**config.mk**
```make
export PLATFORM = asap7
export DESIGN_NAME = stage_2_combine
export DESIGN_NICKNAME = d
export VERILOG_FILES = /design/src/rtl/cordic_pkg.sv /design/src/rtl/fix22_to_fp32.sv /design/src/rtl/fp_add.sv /design/src/rtl/fp_mul.sv /design/src/rtl/stage_2_combine.sv
export SDC_FILE = /design/constraint.sdc
export NUM_CORES = 2
export LEC_CHECK = 0
export ABC_AREA = 0
export BUFFER_PORTS_ARGS = -buffer_cell BUFx4_ASAP7_75t_R
export CORE_ASPECT_RATIO = 1.5
export CORE_UTILIZATION = 35
export CORNER = TC
export CTS_CLUSTER_DIAMETER = 20
export DETAILED_ROUTE_END_ITERATION = 10
export PLACE_DENSITY_LB_ADDON = 0.08
export SYNTH_ARGS = -nofsm -noshare
export SYNTH_HDL_FRONTEND = slang
export SYNTH_SLANG_ARGS = --single-unit
```
**constraint.sdc**
```tcl
# times in ps, capacitances in fF
create_clock -name clk -period 1945 [get_ports clk]
set_clock_uncertainty 20 [all_clocks]
set_input_delay 194.5 -clock clk [delete_from_list [all_inputs] [get_ports clk]]
set_output_delay 194.5 -clock clk [all_outputs]
set_load 2 [all_outputs]
```
**src/rtl/cordic_pkg.sv**
```systemverilog
// Shared definitions for the summation datapath stages: FSM states,
// Q2.20 fixed-point format constants and default FP unit latencies.
package cordic_pkg;

    typedef enum logic [1:0] {
        ST_IDLE = 2'd0,
        ST_RUN  = 2'd1,
        ST_DONE = 2'd2
    } state_e;

    localparam int unsigned FRAC_BITS       = 20;
    localparam int unsigned CORDIC_WIDTH    = 22;
    localparam int unsigned FLT_WIDTH       = 32;
    localparam int unsigned DEF_MUL_LATENCY = 3;
    localparam int unsigned DEF_ADD_LATENCY = 3;

endpackage

```
**src/rtl/fix22_to_fp32.sv**
```systemverilog
// Exact signed fixed-point to IEEE-754 single conversion (purely combinational).
module fix22_to_fp32
    import cordic_pkg::*;
#(
    parameter int unsigned FIX_W = CORDIC_WIDTH,
    parameter int unsigned FRAC  = FRAC_BITS
) (
    input  logic [FIX_W-1:0] fix_i,
    output logic [31:0]      flt_o
);

    logic             sign;
    logic [FIX_W-1:0] mag;
    int unsigned      msb;
    logic [31:0]      shifted;

    always_comb begin
        sign    = fix_i[FIX_W-1];
        mag     = sign ? (~fix_i + 1'b1) : fix_i;
        msb     = 0;
        for (int unsigned i = 0; i < FIX_W; i++) begin
            if (mag[i]) msb = i;
        end
        // FIX_W <= 24 keeps every significant bit inside the 23-bit fraction
        shifted = 32'(mag) << (23 - msb);
        flt_o   = '0;
        if (mag != '0) begin
            flt_o = {sign, 8'(int'(127 + msb) - int'(FRAC)), shifted[22:0]};
        end
    end

endmodule

```
**src/rtl/fp_add.sv**
```systemverilog
// Pipelined single-precision adder, round-to-nearest-even, denormals flushed.
module fp_add #(
    parameter int unsigned LATENCY = 3
) (
    input  logic        clk_i,
    input  logic        en_i,
    input  logic [31:0] a_i,
    input  logic [31:0] b_i,
    output logic [31:0] y_o
);

    localparam logic [31:0] QNAN = 32'h7FC0_0000;

    logic        a_nan, b_nan, a_inf, b_inf, a_zero, b_zero, swap;
    logic        s_big, s_sml, inc;
    logic [7:0]  e_big, e_sml, d;
    logic [26:0] m_big, m_sml, m_al, norm;
    logic [27:0] sum;
    logic [24:0] rnd;
    logic [22:0] mant;
    int unsigned msb;
    int          e_res;
    logic [31:0] y_d;
    logic [31:0] pipe_q [LATENCY];

    always_comb begin
        a_nan  = (a_i[30:23] == 8'hFF) && (a_i[22:0] != '0);
        b_nan  = (b_i[30:23] == 8'hFF) && (b_i[22:0] != '0);
        a_inf  = (a_i[30:23] == 8'hFF) && (a_i[22:0] == '0);
        b_inf  = (b_i[30:23] == 8'hFF) && (b_i[22:0] == '0);
        a_zero = (a_i[30:23] == '0);
        b_zero = (b_i[30:23] == '0);

        swap  = b_i[30:0] > a_i[30:0];
        s_big = swap ? b_i[31] : a_i[31];
        s_sml = swap ? a_i[31] : b_i[31];
        e_big = swap ? b_i[30:23] : a_i[30:23];
        e_sml = swap ? a_i[30:23] : b_i[30:23];
        m_big = {1'b1, (swap ? b_i[22:0] : a_i[22:0]), 3'b000};
        m_sml = {1'b1, (swap ? a_i[22:0] : b_i[22:0]), 3'b000};
        d     = e_big - e_sml;

        // guard/round bits plus a sticky bit collecting everything shifted out
        if (d >= 8'd27) m_al = 27'd1;
        else m_al = (m_sml >> d) | {26'b0, |(m_sml & ((27'd1 << d) - 27'd1))};

        if (s_big == s_sml) sum = {1'b0, m_big} + {1'b0, m_al};
        else                sum = {1'b0, m_big} - {1'b0, m_al};

        msb = 0;
        for (int unsigned i = 0; i < 27; i++) begin
            if (sum[i]) msb = i;
        end

        e_res = int'(e_big);
        if (sum[27]) begin
            norm  = {sum[27:2], sum[1] | sum[0]};
            e_res = e_res + 1;
        end else begin
            norm  = sum[26:0] << (26 - msb);
            e_res = e_res - 26 + int'(msb);
        end

        inc  = norm[2] & (norm[1] | norm[0] | norm[3]);
        rnd  = {1'b0, norm[26:3]} + 25'(inc);
        mant = rnd[24] ? rnd[23:1] : rnd[22:0];
        if (rnd[24]) e_res = e_res + 1;

        if (a_nan || b_nan || (a_inf && b_inf && (a_i[31] != b_i[31]))) y_d = QNAN;
        else if (a_inf)            y_d = a_i;
        else if (b_inf)            y_d = b_i;
        else if (a_zero && b_zero) y_d = {a_i[31] & b_i[31], 31'b0};
        else if (a_zero)           y_d = b_i;
        else if (b_zero)           y_d = a_i;
        else if (sum == '0)        y_d = '0;
        else if (e_res >= 255)     y_d = {s_big, 8'hFF, 23'b0};
        else if (e_res <= 0)       y_d = {s_big, 31'b0};
        else                       y_d = {s_big, 8'(e_res), mant};
    end

    always_ff @(posedge clk_i) begin
        if (en_i) begin
            pipe_q[0] <= y_d;
            for (int unsigned i = 1; i < LATENCY; i++) pipe_q[i] <= pipe_q[i-1];
        end
    end

    assign y_o = pipe_q[LATENCY-1];

endmodule

```
**src/rtl/fp_mul.sv**
```systemverilog
// Pipelined single-precision multiplier, round-to-nearest-even, denormals flushed.
module fp_mul #(
    parameter int unsigned LATENCY = 3
) (
    input  logic        clk_i,
    input  logic        en_i,
    input  logic [31:0] a_i,
    input  logic [31:0] b_i,
    output logic [31:0] y_o
);

    localparam logic [31:0] QNAN = 32'h7FC0_0000;

    logic [7:0]  ea, eb;
    logic        a_nan, b_nan, a_inf, b_inf, a_zero, b_zero, s;
    logic [23:0] ma, mb;
    logic [47:0] prod;
    logic [22:0] mant;
    logic        g, st, inc;
    logic [23:0] rnd;
    int          e_res;
    logic [31:0] y_d;
    logic [31:0] pipe_q [LATENCY];

    always_comb begin
        ea     = a_i[30:23];
        eb     = b_i[30:23];
        a_nan  = (ea == 8'hFF) && (a_i[22:0] != '0);
        b_nan  = (eb == 8'hFF) && (b_i[22:0] != '0);
        a_inf  = (ea == 8'hFF) && (a_i[22:0] == '0);
        b_inf  = (eb == 8'hFF) && (b_i[22:0] == '0);
        a_zero = (ea == '0);
        b_zero = (eb == '0);
        s      = a_i[31] ^ b_i[31];
        ma     = {1'b1, a_i[22:0]};
        mb     = {1'b1, b_i[22:0]};
        prod   = 48'(ma) * 48'(mb);
        e_res  = int'(ea) + int'(eb) - 127;
        if (prod[47]) begin
            mant  = prod[46:24];
            g     = prod[23];
            st    = |prod[22:0];
            e_res = e_res + 1;
        end else begin
            mant  = prod[45:23];
            g     = prod[22];
            st    = |prod[21:0];
        end
        inc = g & (st | mant[0]);
        rnd = {1'b0, mant} + 24'(inc);
        if (rnd[23]) e_res = e_res + 1;

        if (a_nan || b_nan || (a_inf && b_zero) || (b_inf && a_zero)) y_d = QNAN;
        else if (a_inf || b_inf)  y_d = {s, 8'hFF, 23'b0};
        else if (a_zero || b_zero) y_d = {s, 31'b0};
        else if (e_res >= 255)    y_d = {s, 8'hFF, 23'b0};
        else if (e_res <= 0)      y_d = {s, 31'b0};
        else                      y_d = {s, 8'(e_res), rnd[22:0]};
    end

    always_ff @(posedge clk_i) begin
        if (en_i) begin
            pipe_q[0] <= y_d;
            for (int unsigned i = 1; i < LATENCY; i++) pipe_q[i] <= pipe_q[i-1];
        end
    end

    assign y_o = pipe_q[LATENCY-1];

endmodule

```
**src/rtl/stage_2_combine.sv**
```systemverilog
// Computes sum(half_i + square_i * cos_i) for three operand sets using one shared
// FP multiplier and one shared FP adder under a fixed, counter-driven schedule.
module stage_2_combine
    import cordic_pkg::*;
#(
    parameter int unsigned FLT_DATA_WIDTH    = FLT_WIDTH,
    parameter int unsigned CORDIC_DATA_WIDTH = CORDIC_WIDTH,
    parameter int unsigned MUL_LATENCY       = DEF_MUL_LATENCY,
    parameter int unsigned ADD_LATENCY       = DEF_ADD_LATENCY
) (
    input  logic                         clk,
    input  logic                         rst,
    input  logic                         clk_en,
    input  logic                         start,
    input  logic [CORDIC_DATA_WIDTH-1:0] cos_one,
    input  logic [CORDIC_DATA_WIDTH-1:0] cos_two,
    input  logic [CORDIC_DATA_WIDTH-1:0] cos_three,
    input  logic [FLT_DATA_WIDTH-1:0]    half_one,
    input  logic [FLT_DATA_WIDTH-1:0]    half_two,
    input  logic [FLT_DATA_WIDTH-1:0]    half_three,
    input  logic [FLT_DATA_WIDTH-1:0]    square_one,
    input  logic [FLT_DATA_WIDTH-1:0]    square_two,
    input  logic [FLT_DATA_WIDTH-1:0]    square_three,
    output logic [FLT_DATA_WIDTH-1:0]    result,
    output logic                         done
);

    localparam int unsigned ML     = MUL_LATENCY;
    localparam int unsigned AL     = ADD_LATENCY;
    localparam int unsigned LAST_K = 1 + ML + 3 * AL;
    localparam int unsigned KW     = $clog2(LAST_K + 1);

    // k counts RUN cycles; k = 0 is the first cycle after start is accepted
    localparam logic [KW-1:0] K_MUL_END = KW'(3);
    localparam logic [KW-1:0] K_ADD0    = KW'(ML);
    localparam logic [KW-1:0] K_ADD2    = KW'(ML + 2);
    localparam logic [KW-1:0] K_TERM0   = KW'(ML + AL);
    localparam logic [KW-1:0] K_SUM01   = KW'(1 + ML + AL);
    localparam logic [KW-1:0] K_FINAL   = KW'(1 + ML + 2 * AL);
    localparam logic [KW-1:0] K_LAST    = KW'(LAST_K);

    state_e                        state_q, state_d;
    logic [KW-1:0]                 k_q, k_d;
    logic                          latch_en;
    logic [CORDIC_DATA_WIDTH-1:0]  cos_q    [3];
    logic [FLT_DATA_WIDTH-1:0]     half_q   [3];
    logic [FLT_DATA_WIDTH-1:0]     square_q [3];
    logic [FLT_DATA_WIDTH-1:0]     term_q   [3];
    logic [FLT_DATA_WIDTH-1:0]     term_d   [3];
    logic [FLT_DATA_WIDTH-1:0]     sum01_q, sum01_d;
    logic [FLT_DATA_WIDTH-1:0]     result_q, result_d;

    logic [1:0]                    mul_sel;
    logic [CORDIC_DATA_WIDTH-1:0]  conv_in;
    logic [31:0]                   conv_out;
    logic [31:0]                   mul_a, mul_y;
    logic [31:0]                   add_a, add_b, add_y;

    fix22_to_fp32 #(
        .FIX_W (CORDIC_DATA_WIDTH),
        .FRAC  (FRAC_BITS)
    ) u_conv (
        .fix_i (conv_in),
        .flt_o (conv_out)
    );

    fp_mul #(
        .LATENCY (MUL_LATENCY)
    ) u_mul (
        .clk_i (clk),
        .en_i  (clk_en),
        .a_i   (mul_a),
        .b_i   (conv_out),
        .y_o   (mul_y)
    );

    fp_add #(
        .LATENCY (ADD_LATENCY)
    ) u_add (
        .clk_i (clk),
        .en_i  (clk_en),
        .a_i   (add_a),
        .b_i   (add_b),
        .y_o   (add_y)
    );

    always_comb begin
        state_d  = state_q;
        k_d      = k_q;
        result_d = result_q;
        term_d   = term_q;
        sum01_d  = sum01_q;
        latch_en = 1'b0;
        done     = 1'b0;
        if (clk_en) begin
            unique case (state_q)
                ST_IDLE: begin
                    if (start) begin
                        state_d  = ST_RUN;
                        k_d      = '0;
                        latch_en = 1'b1;
                    end
                end
                ST_RUN: begin
                    k_d = k_q + 1'b1;
                    if (k_q == K_TERM0)        term_d[0] = add_y;
                    if (k_q == K_TERM0 + 1'b1) term_d[1] = add_y;
                    if (k_q == K_TERM0 + 2'd2) term_d[2] = add_y;
                    if (k_q == K_FINAL)        sum01_d   = add_y;
                    if (k_q == K_LAST) begin
                        result_d = add_y;
                        state_d  = ST_DONE;
                    end
                end
                ST_DONE: begin
                    done    = !rst;
                    state_d = ST_IDLE;
                end
                default: state_d = ST_IDLE;
            endcase
        end
    end

    always_comb begin
        mul_sel = (k_q < K_MUL_END) ? 2'(k_q) : 2'd0;
        conv_in = cos_q[mul_sel];
        mul_a   = square_q[mul_sel];
    end

    // Operands that retire on the adder in the same cycle they are needed are
    // taken from the capture path (_d), so no extra bypass cycle is spent.
    always_comb begin
        add_a = '0;
        add_b = '0;
        if (k_q >= K_ADD0 && k_q <= K_ADD2) begin
            add_a = half_q[2'(k_q - K_ADD0)];
            add_b = mul_y;
        end else if (k_q == K_SUM01) begin
            add_a = term_d[0];
            add_b = term_d[1];
        end else if (k_q == K_FINAL) begin
            add_a = sum01_d;
            add_b = term_d[2];
        end
    end

    always_ff @(posedge clk) begin
        if (rst) begin
            state_q  <= ST_IDLE;
            k_q      <= '0;
            result_q <= '0;
            sum01_q  <= '0;
            for (int unsigned i = 0; i < 3; i++) begin
                cos_q[i]    <= '0;
                half_q[i]   <= '0;
                square_q[i] <= '0;
                term_q[i]   <= '0;
            end
        end else begin
            state_q  <= state_d;
            k_q      <= k_d;
            result_q <= result_d;
            sum01_q  <= sum01_d;
            term_q   <= term_d;
            if (latch_en) begin
                cos_q[0]    <= cos_one;
                cos_q[1]    <= cos_two;
                cos_q[2]    <= cos_three;
                half_q[0]   <= half_one;
                half_q[1]   <= half_two;
                half_q[2]   <= half_three;
                square_q[0] <= square_one;
                square_q[1] <= square_two;
                square_q[2] <= square_three;
            end
        end
    end

    assign result = result_q;

endmodule

```
==> metrics.yaml <==
rows: 231
clk_latency_ps: 95
antennaDiodeCount: 0
drt_pass1_iterations: 6
maxSlewViolCount: 72
drive_gt1_share_pct: 41.2
critical_path_class: "flop to flop"
drtAntennaViolNets: 0
grt_pass1_wl_um: 42400
hold_viol: 0
m3_usage_pct: 30.9
worst_pin_slew_ps: 351
synth_top_area_share_pct: 19.6
grt_usage_pct: 12.3
ys_seq_area_share_pct: 19.6
fmax_mhz: 515
vias_per_cell: 8.20
use_m4_pct: 1.33
netlist_top_cells_area: "DFFHQNx1, FAx1, OA21x2"
synth_nets: 8332
period_needed_ps: 1942
cts_tree: "built"
finalNetCount: 8858
outcome: "finished with violations"
violations: "max-slew violations"
ys.warnings.count: 6
initial_core_util_pct: 35.2
grt_setup_unrepaired: "true"
numCtsBuffers: 38
crit_buf_inv: 13
final_core_util_pct: 39.0
die-area_sq_um: 2830
start_kind: "flop"
async_flop_share_pct: 0
finalCritPeriodShare_pct: 99.9
maxSlewHeadroom_pct: -9.75
core_sq_um: 2600
synth_flop_cell: "DFFHQNx1"
cp-end-kind: "flop"
ys_ff_latch: 616
crit_family: "simple AND/OR/NAND/NOR gates"
synth.distinct_cells: 58
vias: 72087
layout_common_cells: "INVx1, BUFx3, DFFHQNx1"
fp.dieW_um: 43.7
gp_congestion: 0.627
worstPathRequired_ps: 1994
cts.path.max_buffers: 3
hpwlAfterDp_um: 24200
m2_usage_pct: 23.8
grt_overflow_total: 0
drtIter0Drc: 1667
die_h_um: 64.6
worst_path_max_delay_cell: "FAx1"
cp.arrival_ps: 1991
crit_fanout: 29
cp_common_cell: "FAx1"
busiest_layer: "M3"
setup_viol: 0
layout_commonest_cell: "INVx1"
hold_class: "flop to flop"
cts_hold_buffers: 0
portBuffers: 294
area_growth_pct: 10.8
drc_errors: 0
clock_sinks: 616
synth_area_sq_um: 915
totalWireLength_um: 29800
root_buffer: "BUFx16f"
cap_violations: 0
syn_inst: 7658
grt_pass1_vias: 65439
synth_top_area_cell: "DFFHQNx1"
post_drt_wl_per_cell_um: 3.39
h-tree-depth: 2
path_clk_slew_ps: 17
max_stage_delay_ps: 73
grt_max_degree: 130
ios: 295
avgSynthCellArea_sq_um: 0.119
-- cell type report --
class / instances / area [sq um]
Clock buffer: 54 / 18.8
Clock inverter: 15 / 2.49
Fill cell: 13485 / 1590
Inverter: 952 / 41.9
Multi-Input combinational cell: 5541 / 652
Sequential cell: 616 / 180
Tap cell: 578 / 16.9
Timing Repair Buffer: 1035 / 101
-- routing by layer --
metal / vias to the layer above / wire length [um]
M5: 4 / 857
M6: 2 / 1
M3: 3162 / 17600
M7: - / 2
M2: 42180 / 9930
M1: 26269 / -
M4: 470 / 1400
-- final timing paths --
| kind | depth (start not counted) | slack, ps | endpoint | startpoint |
|---|---|---|---|---|
| worst min-delay path | 1 | 32 | u_mul.pipe_q[0][9]$_SDFFCE_PP0P_ | u_mul.pipe_q[0][9]$_SDFFCE_PP0P_ |
| worst max-delay path | 57 | 3 | u_mul.pipe_q[0][2]$_SDFFCE_PP0P_ | k_q[1]$_SDFFE_PP0P_ |
| worst min register to register | 1 | 32 | u_mul.pipe_q[0][9]$_SDFFCE_PP0P_ | u_mul.pipe_q[0][9]$_SDFFCE_PP0P_ |
| worst max register to register | 57 | 3 | u_mul.pipe_q[0][2]$_SDFFCE_PP0P_ | k_q[1]$_SDFFE_PP0P_ |
-- flip-flops by register name (all words and copies together) (netlist names) --
signal        count
u_add.pipe_q     96
result           32
state_q           2
half_q           96
term_q           96
u_mul.pipe_q     96
sum01_q          32
k_q               4
square_q         96
cos_q            66
-- cells by family after synthesis --
group	count (synthesis)	synth area share, %
AOI/OAI and AO/OA	2351	30.8
xor gates and xnor gates	391	6.86
adders and majority gates	483	10.2
buffers and inverters	1502	9.20
DFF	616	19.6
and+or+nand+nor	2315	23.3
-- metrics by stage --
stage / cell area, sq um / worst slack [ps] / std cells / setup TNS [ps] / hold slack (ps)
2_1_floorplan: 919 / -9.55 / 7658 / -90.0 / 29.8
3_3_place_gp: 986 / -43.6 / 8672 / -899 / 31.2
3_5_place_dp: 986 / -45.6 / 8672 / -932 / 31.6
4_1_cts: 1010 / 0.355 / 8760 / 0 / 31.7
5_1_grt: 1010 / -47.8 / 8791 / -1106 / 33.1
6_report: 1010 / 2.89 / 8791 / 0 / 31.6
-- repair_timing --
action / CTS / global route
resized for setup: 12 / 17
gates cloned: 1 / 1
setup buffers: 18 / 30
pin swaps: 30 / 56
setup endpoints to repair: 31 / 31
-- cells in the mapped netlist (35+ instances only) --
cell type  count
OR4x1         89
AOI211x1      47
AOI221x1      35
OA211x2      303
OA21x2       553
NAND2x1      450
AO221x1       79
OAI21x1      332
OA31x2        45
BUFx3         50
OA22x2        36
AND3x1       202
FAx1         412
AO211x2       54
AND4x1       142
AO21x1       487
OR3x1        181
OAI22x1       55
AOI21x1      160
AND2x2       421
INVx1        947
NOR2x1       431
MAJx2         71
BUFx2        477
OR2x2        269
XNOR2x2      255
DFFHQNx1     616
XOR2x2       134
Power is left out: the tool's default activity adds up to more than one toggle a clock period on the data nets, which glitch-free logic cannot reach.
